## src/rtl/mont_modexp_pkg.sv

```systemverilog
// Shared definitions for the Montgomery modular-exponentiation block:
// FSM state encoding, width constants and the parameter legality check.
package mont_modexp_pkg;

    localparam int EXP_W_DEF = 16;
    localparam int DATA_W    = 16;
    localparam int PROD_W    = 32;
    localparam int NBITS_W   = 5;

    localparam logic [NBITS_W-1:0] N_MAX = 5'd15;

    typedef enum logic [2:0] {
        S_IDLE,
        S_CONV_B,
        S_CONV_1,
        S_SQR,
        S_MUL,
        S_OUT,
        S_DONE,
        S_FAIL
    } state_e;

    // Odd modulus, 1 <= n <= N_MAX and m < 2^n.
    function automatic logic params_legal(
        input logic [DATA_W-1:0]  mod,
        input logic [NBITS_W-1:0] nb
    );
        logic ok;
        ok = mod[0];
        if (nb == '0)
            ok = 1'b0;
        if (nb > N_MAX)
            ok = 1'b0;
        if ((mod >> nb) != '0)
            ok = 1'b0;
        return ok;
    endfunction

endpackage

```

## src/rtl/mont_reduce.sv

```systemverilog
// Combinational Montgomery reduction: r = x * 2^-n mod m, result < m.
// Ports: x_i product, m_i modulus, m_inv_i -m^-1 mod 2^n, n_i bits, r_o.
module mont_reduce
    import mont_modexp_pkg::*;
(
    input  logic [PROD_W-1:0]  x_i,
    input  logic [DATA_W-1:0]  m_i,
    input  logic [DATA_W-1:0]  m_inv_i,
    input  logic [NBITS_W-1:0] n_i,
    output logic [DATA_W-1:0]  r_o
);

    logic [DATA_W-1:0] mask;
    logic [DATA_W-1:0] mu;
    logic [PROD_W-1:0] mu_m;
    logic [PROD_W-1:0] sum;
    logic [DATA_W:0]   t;
    logic [DATA_W:0]   t_sub;

    assign mask = ~({DATA_W{1'b1}} << n_i);

    // Only the low n bits of x matter for mu; a 16-bit product suffices
    // since n never exceeds 15.
    assign mu = (x_i[DATA_W-1:0] * m_inv_i) & mask;

    assign mu_m = {{(PROD_W-DATA_W){1'b0}}, mu}
                * {{(PROD_W-DATA_W){1'b0}}, m_i};

    // Legal operands keep this sum below 2^31, so no carry is lost.
    assign sum = x_i + mu_m;

    // Quotient is below 2m, which fits in DATA_W+1 bits.
    assign t = (DATA_W+1)'(sum >> n_i);

    assign t_sub = t - {1'b0, m_i};

    // Borrow out means t < m already.
    assign r_o = t_sub[DATA_W] ? t[DATA_W-1:0] : t_sub[DATA_W-1:0];

endmodule

```

## src/rtl/mont_modexp.sv

```systemverilog
// Montgomery modular exponentiation controller: result = base^exp mod m,
// left-to-right square-and-multiply over all EXP_W exponent bits.
// Ports: clk, rst (async high), start; base, exp, m, m_inv, r2, n operands;
// busy, done (pulse), err (illegal parameters), result.
module mont_modexp
    import mont_modexp_pkg::*;
#(
    parameter int EXP_W = EXP_W_DEF
) (
    input  logic               clk,
    input  logic               rst,
    input  logic               start,
    input  logic [DATA_W-1:0]  base,
    input  logic [EXP_W-1:0]   exp,
    input  logic [DATA_W-1:0]  m,
    input  logic [DATA_W-1:0]  m_inv,
    input  logic [DATA_W-1:0]  r2,
    input  logic [NBITS_W-1:0] n,
    output logic               busy,
    output logic               done,
    output logic               err,
    output logic [DATA_W-1:0]  result
);

    localparam int IW = (EXP_W > 1) ? $clog2(EXP_W) : 1;
    localparam logic [IW-1:0] IDX_TOP = IW'(EXP_W - 1);

    state_e             state_q;
    logic [DATA_W-1:0]  base_q;
    logic [EXP_W-1:0]   exp_q;
    logic [DATA_W-1:0]  m_q;
    logic [DATA_W-1:0]  minv_q;
    logic [DATA_W-1:0]  r2_q;
    logic [NBITS_W-1:0] n_q;
    logic [DATA_W-1:0]  am_q;
    logic [DATA_W-1:0]  acc_q;
    logic [IW-1:0]      idx_q;
    logic               busy_q;
    logic               done_q;
    logic               err_q;
    logic [DATA_W-1:0]  result_q;

    logic [DATA_W-1:0]  op_a;
    logic [DATA_W-1:0]  op_b;
    logic [PROD_W-1:0]  prod;
    logic [DATA_W-1:0]  red;

    // Operand selection for the single reduction stage.
    always_comb begin
        op_a = '0;
        op_b = '0;
        unique case (state_q)
            S_CONV_B: begin
                op_a = base_q;
                op_b = r2_q;
            end
            S_CONV_1: begin
                op_a = r2_q;
                op_b = DATA_W'(1);
            end
            S_SQR: begin
                op_a = acc_q;
                op_b = acc_q;
            end
            S_MUL: begin
                op_a = acc_q;
                op_b = am_q;
            end
            S_OUT: begin
                op_a = acc_q;
                op_b = DATA_W'(1);
            end
            default: begin
                op_a = '0;
                op_b = '0;
            end
        endcase
    end

    assign prod = {{(PROD_W-DATA_W){1'b0}}, op_a}
                * {{(PROD_W-DATA_W){1'b0}}, op_b};

    mont_reduce u_reduce (
        .x_i     (prod),
        .m_i     (m_q),
        .m_inv_i (minv_q),
        .n_i     (n_q),
        .r_o     (red)
    );

    always_ff @(posedge clk or posedge rst) begin
        if (rst) begin
            state_q  <= S_IDLE;
            base_q   <= '0;
            exp_q    <= '0;
            m_q      <= '0;
            minv_q   <= '0;
            r2_q     <= '0;
            n_q      <= '0;
            am_q     <= '0;
            acc_q    <= '0;
            idx_q    <= '0;
            busy_q   <= 1'b0;
            done_q   <= 1'b0;
            err_q    <= 1'b0;
            result_q <= '0;
        end else begin
            unique case (state_q)
                S_IDLE: begin
                    done_q <= 1'b0;
                    if (start) begin
                        base_q <= base;
                        exp_q  <= exp;
                        m_q    <= m;
                        minv_q <= m_inv;
                        r2_q   <= r2;
                        n_q    <= n;
                        if (params_legal(m, n)) begin
                            busy_q  <= 1'b1;
                            idx_q   <= IDX_TOP;
                            state_q <= S_CONV_B;
                        end else begin
                            // Report right away; result is kept.
                            done_q  <= 1'b1;
                            err_q   <= 1'b1;
                            state_q <= S_FAIL;
                        end
                    end
                end
                S_CONV_B: begin
                    am_q    <= red;
                    state_q <= S_CONV_1;
                end
                S_CONV_1: begin
                    acc_q   <= red;
                    state_q <= S_SQR;
                end
                S_SQR: begin
                    acc_q <= red;
                    if (exp_q[idx_q]) begin
                        state_q <= S_MUL;
                    end else if (idx_q == '0) begin
                        state_q <= S_OUT;
                    end else begin
                        idx_q   <= idx_q - IW'(1);
                        state_q <= S_SQR;
                    end
                end
                S_MUL: begin
                    acc_q <= red;
                    if (idx_q == '0) begin
                        state_q <= S_OUT;
                    end else begin
                        idx_q   <= idx_q - IW'(1);
                        state_q <= S_SQR;
                    end
                end
                S_OUT: begin
                    // Output flags land together with the result.
                    result_q <= red;
                    busy_q   <= 1'b0;
                    done_q   <= 1'b1;
                    err_q    <= 1'b0;
                    state_q  <= S_DONE;
                end
                S_DONE: begin
                    done_q  <= 1'b0;
                    state_q <= S_IDLE;
                end
                S_FAIL: begin
                    done_q  <= 1'b0;
                    state_q <= S_IDLE;
                end
                default: begin
                    state_q <= S_IDLE;
                end
            endcase
        end
    end

    assign busy   = busy_q;
    assign done   = done_q;
    assign err    = err_q;
    assign result = result_q;

endmodule

```

## config.mk

```make
export PLATFORM = ihp-sg13g2
export DESIGN_NAME = mont_modexp
export DESIGN_NICKNAME = d
export VERILOG_FILES = /design/src/rtl/mont_modexp_pkg.sv /design/src/rtl/mont_reduce.sv /design/src/rtl/mont_modexp.sv
export SDC_FILE = /design/constraint.sdc
export NUM_CORES = 2
export LEC_CHECK = 0
export BUFFER_PORTS_ARGS = -buffer_cell sg13g2_buf_2
export CAP_MARGIN = 5
export CORE_MARGIN = 25
export CORE_UTILIZATION = 68
export CTS_CLUSTER_SIZE = 8
export DETAILED_ROUTE_END_ITERATION = 10
export PLACE_DENSITY = 0.84
export SLEW_MARGIN = 10
export SYNTH_ARGS = -nofsm -noshare
export SYNTH_HDL_FRONTEND = slang
export SYNTH_SLANG_ARGS = --single-unit
```

## constraint.sdc

```tcl
create_clock -name clk -period 14.2 [get_ports clk]
set_clock_uncertainty 0.05 [all_clocks]
set_input_delay 1.42 -clock clk [delete_from_list [all_inputs] [get_ports clk]]
set_output_delay 1.42 -clock clk [all_outputs]
set_load 0.02 [all_outputs]
```

## Word-level counts from Yosys, hierarchy flattened

Index checks and enable logic that the tools add are counted.

| word-level totals | value |
|---|---|
| register bits after elaboration | 143 |
| output and inout port bits | 19 |
| logic and storage cells | 82 |

| cells by class | value |
|---|---|
| $add $sub $neg | 3 |
| multiply operators | 3 |
| order comparisons | 2 |
| equal/unequal tests | 11 |
| shifts and indexed selects | 3 |
| mux-type cells | 29 |
| bitwise operators | 2 |
| reductions and logical operators | 15 |

Operators with widths:

| kind | count |
|---|---|
| $mul 16x16->32 | 2 |
| $pmux 16 s4 | 1 |
| $pmux 16 s3 | 1 |
| $add 32x32->32 | 1 |
| $shr 32x5->17 | 1 |
| $pmux 3 s7 | 1 |
| $sub 17x16->17 | 1 |
| $and 16x16->16 | 1 |
| $mul 16x16->16 | 1 |
| $mux 16 | 1 |
| $mux 4 | 4 |
| $not 16->16 | 1 |
| $reduce_bool 16->1 | 1 |
| $shl 16x5->16 const A | 1 |
| $shr 16x5->16 | 1 |
| $eq 3x3->1 const B | 4 |
| $mux 1 | 12 |
| $mux 3 | 4 |
| $pmux 4 s3 | 1 |
| $ne 2x2->1 const B | 4 |
| $eq 3x2->1 const B | 2 |
| $reduce_and 3->1 | 2 |
| $reduce_bool 3->1 | 2 |
| $reduce_or 3->1 | 2 |
| other kinds (14) | 16 |

## Depth between registers and ports, before layout

| logic depth | value |
|---|---|
| depth after elaboration | 11 |
| gate-level depth with buffers | 99 |

## Modules after synthesis

A second synthesis with hierarchy kept.

| unflattened totals | value |
|---|---|
| cell total of the unflattened synthesis | 7018 |
| area, all modules | 78929.7 um^2 |

By module, submodules not included:

| module | times used | cells an instance | area each (um^2) | sequential area each (um^2) |
|---|---|---|---|---|
| mont_reduce | 1 | 4488 | 46510.8 | 0.0 |
| mont_modexp | 1 | 2530 | 32418.9 | 7005.4 |

## Worst setup path after synthesis

No wires, ideal clock.

| timing path | value |
|---|---|
| kind | reg2reg |
| from | register state_q[2] |
| to | register result_q[11], in the netlist result[11] |
| arrival | 10.450 ns |
| setup slack | 3.578 ns |
| stages on the path, launching flop included | 93 |
| clock period less this slack | 10.622 ns |
| path through | dfrbpq_1 > buf_16 > nor2b_2 > buf_8 > buf_16 > a22oi_1 > buf_2 > a22oi_1 > xor2_1 > xnor2_1 > xnor2_1 > xnor2_1 > buf_4 > xor2_1 > xnor2_1 > buf_4 > mux2_1 > nor3_1 > (+57 left out) > o21ai_1 > buf_4 > a221oi_1 > o21ai_1 > nand3_1 > a221oi_1 > buf_2 > o21ai_1 > a22oi_1 > nor3_1 > o21ai_1 > a21oi_2 > xnor2_1 > buf_8 > buf_16 > nor2_2 > xnor2_1 > mux2_1 |

| between the ends | value |
|---|---|
| longest elaborated chain between the ends | 11 |
| elaborated cells on any way between the ends | 17 |
| classes of those cells | add/sub (2); mul (3); eq/ne (5); shift (1); mux (3); bitwise (1); reduce/logical (2) |

RTL lines:

| what | line | text |
|---|---|---|
| start, declared | mont_modexp.sv:28 | `state_e state_q;` |
| start signal, assigned | mont_modexp.sv:93 | `state_q <= S_IDLE;` |
| start signal, assigned | mont_modexp.sv:121 | `state_q <= S_CONV_B;` |
| start signal, assigned | mont_modexp.sv:126 | `state_q <= S_FAIL;` |
| $eq 3x3->1, or another cell as far along | mont_modexp.sv:52 | `unique case (state_q)` |
| $reduce_or 3->1 (no line) or $reduce_or 2->1 (tied branches) | - |  |
| $pmux 16 s3 or $pmux 16 s4 (tied branches) | mont_modexp.sv:52 |  |
| $mul 16x16->32 | mont_modexp.sv:81 | `* {{(PROD_W-DATA_W){1'b0}}, op_b};` |
| $mul 16x16->16 | mont_reduce.sv:24 | `assign mu = (x_i[DATA_W-1:0] * m_inv_i) & mask;` |
| $and 16x16->16 | mont_reduce.sv:24 |  |
| $mul 16x16->32 | mont_reduce.sv:27 | `* {{(PROD_W-DATA_W){1'b0}}, m_i};` |
| $add 32x32->32 | mont_reduce.sv:30 | `assign sum = x_i + mu_m;` |
| $shr 32x5->17 | mont_reduce.sv:33 | `assign t = (DATA_W+1)'(sum >> n_i);` |
| $sub 17x16->17 | mont_reduce.sv:35 | `assign t_sub = t - {1'b0, m_i};` |
| $mux 16 | mont_reduce.sv:38 | `assign r_o = t_sub[DATA_W] ? t[DATA_W-1:0] : t_sub[DATA_W-1:0];` |
| end signal, assigned | mont_modexp.sv:160 | `result_q <= red;` |
| end, declared | mont_modexp.sv:41 | `logic [DATA_W-1:0] result_q;` |

Parallel ways exist; a longest one is shown, timed or not.
A chain may end at the register's enable or synchronous reset.

## Worst setup path in the final report

| timing path | value |
|---|---|
| from | register state_q[1] |
| to | register acc_q[13] |

| between the ends | value |
|---|---|
| longest elaborated chain between the ends | 11 |
| elaborated cells on any way between the ends | 18 |
| classes of those cells | add/sub (2); mul (3); eq/ne (5); shift (1); mux (3); bitwise (1); reduce/logical (3) |

RTL lines:

| what | line | text |
|---|---|---|
| $eq 3x3->1, or another cell as far along | mont_modexp.sv:52, mont_modexp.sv:108 |  |
| $reduce_or 3->1 (no line) or $reduce_or 2->1 (tied branches) | - |  |
| $pmux 16 s3 or $pmux 16 s4 (tied branches) | mont_modexp.sv:52 |  |
| $mul 16x16->32 | mont_modexp.sv:81 |  |
| $mul 16x16->16 | mont_reduce.sv:24 |  |
| $and 16x16->16 | mont_reduce.sv:24 |  |
| $mul 16x16->32 | mont_reduce.sv:27 |  |
| $add 32x32->32 | mont_reduce.sv:30 |  |
| $shr 32x5->17 | mont_reduce.sv:33 |  |
| $sub 17x16->17 | mont_reduce.sv:35 |  |
| $mux 16 | mont_reduce.sv:38 |  |
| end signal, assigned | mont_modexp.sv:135 | `acc_q <= red;` |
| end signal, assigned | mont_modexp.sv:139 | `acc_q <= red;` |
| end signal, assigned | mont_modexp.sv:150 | `acc_q <= red;` |
| end, declared | mont_modexp.sv:36 | `logic [DATA_W-1:0] acc_q;` |

Parallel ways exist; a longest one is shown, timed or not.

==> impl_results.md <==
- Taps Inserted: 0
- Post-synth top flop: dfrbpq_1
- Vias per cell: 6.91
- R2R cell count: 80
- Final period util: 0.951
- Area Growth Syn to Fin: -0.318%
- Total track usage: 0.155
- Final Max Tran Viols: 0
- Vias: 46,200
- CTS H-tree depth: 5
- Pins over their fanout limit: 1
- CTS tree: done
- CTS Sinks: 143
- Yosys cell types: 42
- Syn Inst Count: 6,796
- GP Congestion: 0.636
- Most common cell on crit path: xnor2_1
- Final nets: 6,749
- Yosys reg bits: 143
- Worst slack, placed: 310 ps
- Antenna violations before repair: 0
- Drt first pass iters: 5
- Fmax: 74.1 MHz
- Height of the die: 381 um
- Least-Margin Pin Slew: 872 ps
- Synthesized area per cell: 11.0 um^2
- Violated checks: max-fanout violations
- Hold Vio Cnt, Final: 0
- Worst setup startpoint: state_q[1]$_DFFE_PP0P_
- CTS buffer count: 49
- Fin crit period: 13,500 ps
- First-pass GRT wire length: 272,000 um
- Routed wire length per instance: 27.0 um
- Hold Slack: 235 ps
- Setup tns final: 0 ps
- Root Driver: buf_16
- Die Wd: 381 um
- Worst-Skew Late Latency: 320 ps
- Core ar.: 109,000 um^2
- Crit path kind: reg2reg
- Worst rel slew slack: 0.652
- Initial Util: 0.687
- Fillers: 5,686
- Post-synthesis sequential area ratio: 0.0938
- Post-Syn Area: 74,700 um^2
- Required @ worst endpoint: 14,330 ps
- Startpoint Class: register
- Hold buffer count at CTS: 0
- Slowest CP cell: o21ai_1
- Die area: 145,000 um^2
- Share of layout cells above drive strength 1: 0.0394
- Mapped Nets: 6,884
- Reg2Reg Setup Slack: 700 ps
- Crit path max fanout: 8
- Worst R2R Start: state_q[1]$_DFFE_PP0P_
- Yosys warnings: 1
- Gr ovfl total: 0
- DP HPWL: 146,000 um
- 1st-iter DRT viols: 4,533
- Drt drc: 0
- Outcome: complete, but fails checks
- Critical Path Sink: acc_q[13]$_DFFE_PP0P_
- WL final: 180,000 um
- # IOs: 107
- Port buffer count: 106
- Worst reg2reg endpoint: acc_q[13]$_DFFE_PP0P_
- Largest net degree at the start of global routing: 17
- Post-route ant nets: 0
- Number of global-route vias before repair: 41,400
- Max stage delay on crit path: 300 ps
- HP Class: reg2reg
- Final-report setup violation count: 0
- Max Cap Viol: 0
- Clk slew on worst S/H paths: 20 ps
- FP Rows: 87
- Setup ws final: 699 ps
- WP data arrival: 13,630 ps
- Critical Path Sink Type: register
- Maximum clock path buffer count: 3
==> metal layers <==
metal | routed length, um | global-route usage | part of all wire
Metal5 | 1130 | 0.000235 | 0.0063
Metal4 | 22000 | 0.0196 | 0.12
Metal3 | 77200 | 0.242 | 0.43
Metal2 | 80100 | 0.371 | 0.44
==> synthesized netlist by cell type, types with 3 or more instances <==
master,count,area (um^2)
a21o_1,199,2530
a21o_2,5,72.6
a21oi_1,469,4250
a21oi_2,17,247
a221oi_1,78,1130
a22oi_1,166,1800
and2_1,158,1430
and3_1,35,445
and4_1,16,232
buf_1,517,3750
buf_16,3,136
buf_2,112,1020
buf_4,68,987
buf_8,47,1110
dfrbpq_1,143,7010
inv_1,209,1140
inv_2,7,50.8
mux2_1,179,3250
mux4_1,13,495
nand2_1,1037,7530
nand2_2,3,32.7
nand2b_1,153,1390
nand3_1,205,1860
nand3b_1,12,152
nand4_1,68,740
nor2_1,556,4040
nor2_2,15,163
nor2b_1,125,1130
nor2b_2,3,38.1
nor3_1,139,1260
nor3_2,5,81.6
nor4_1,26,283
nor4_2,5,109
o21ai_1,655,5940
or2_1,121,1100
or3_1,24,305
or4_1,5,72.6
xnor2_1,903,13100
xor2_1,289,4190
==> worst max-delay path: cells and delay by family, from the launching register on <==
kind                   cells  cell delay (ps)
buffers and inverters     11             1830
AO/OA/AOI/OAI             30             4600
multiplexers               4              700
AND/OR/NAND/NOR           15             2190
XOR/XNOR                  20             3730
flip-flops                 1              240
==> flip-flops by register name (all words and copies together) (netlist names) <==
signal   cells
acc_q       16
am_q        16
base_q      16
exp_q       16
m_q         16
minv_q      16
r2_q        16
result      16
n_q          5
idx_q        4
state_q      3
busy         1
done         1
err          1
==> what timing repair did <==
item / CTS / global route
setup buffers: 2 / 99
gates resized for setup: 0 / 18
pin swaps: 1 / 54
cloned: 0 / 0
endpoints found under the setup margin: 12 / 48
==> per-stage QoR <==
| step | cell area (um^2) | util | instances |
|---|---|---|---|
| 5_1_grt | 74400 | 0.684 | 6674 |
| 3_3_place_gp | 71200 | 0.655 | 6509 |
| 6_report | 74500 | 0.685 | 6678 |
| 4_1_cts | 73500 | 0.676 | 6575 |
| 2_1_floorplan | 74700 | - | 6796 |
| 3_5_place_dp | 71200 | 0.655 | 6509 |
==> kinds of logic (layout without fill, tap and decap cells) <==
logic type	after synthesis	in the layout	synth area share
AND/OR/NAND/NOR	2713	2713	0.300
AO/OA/AOI/OAI	1589	1589	0.214
XOR/XNOR	1192	1192	0.232
buffers and inverters	967	845	0.110
multiplexers	192	192	0.0501
flip-flops	143	143	0.0938
other	0	4	0
==> cell usage in the layout, fill, tap and decap left out, types with 49 or more instances in the layout <==
master	Yosys	final
nand3_1	205	205
a21o_1	199	199
buf_2	112	129
inv_1	209	224
nor2b_1	125	125
xnor2_1	903	903
xor2_1	289	289
a221oi_1	78	78
buf_1	517	427
or2_1	121	121
o21ai_1	655	655
nor3_1	139	134
mux2_1	179	179
nor2_1	556	554
a21oi_1	469	468
buf_16	3	49
nand2_1	1037	1033
nand4_1	68	68
nand2b_1	153	153
a22oi_1	166	166
and2_1	158	157
dfrbpq_1	143	143
==> final cells by class <==
class	instances	area, um^2	share of cell area
timing repair buffer	563	4390	0.0590
clock buffer	49	2220	0.0299
clock inverter	15	81.6	0.00110
sequential	143	7010	0.0941
multi-input combinational	5686	59500	0.799
inverter	218	1210	0.0163
antenna	4	21.8	0.000292
==> worst min-delay path by stage <==
stage	from	to	slack, ps	cells past startpoint
after floorplan	am_q[10]$_DFFE_PP0P_	am_q[10]$_DFFE_PP0P_	210	2
after global placement	busy$_DFFE_PP0P_	busy$_DFFE_PP0P_	220	2
after detailed placement	busy$_DFFE_PP0P_	busy$_DFFE_PP0P_	230	2
after CTS	busy$_DFFE_PP0P_	busy$_DFFE_PP0P_	230	2
after global routing	busy$_DFFE_PP0P_	busy$_DFFE_PP0P_	240	2
final	busy$_DFFE_PP0P_	busy$_DFFE_PP0P_	240	2
Power is left out: the tool's default activity adds up to more than one toggle a clock period on the data nets, which glitch-free logic cannot reach.
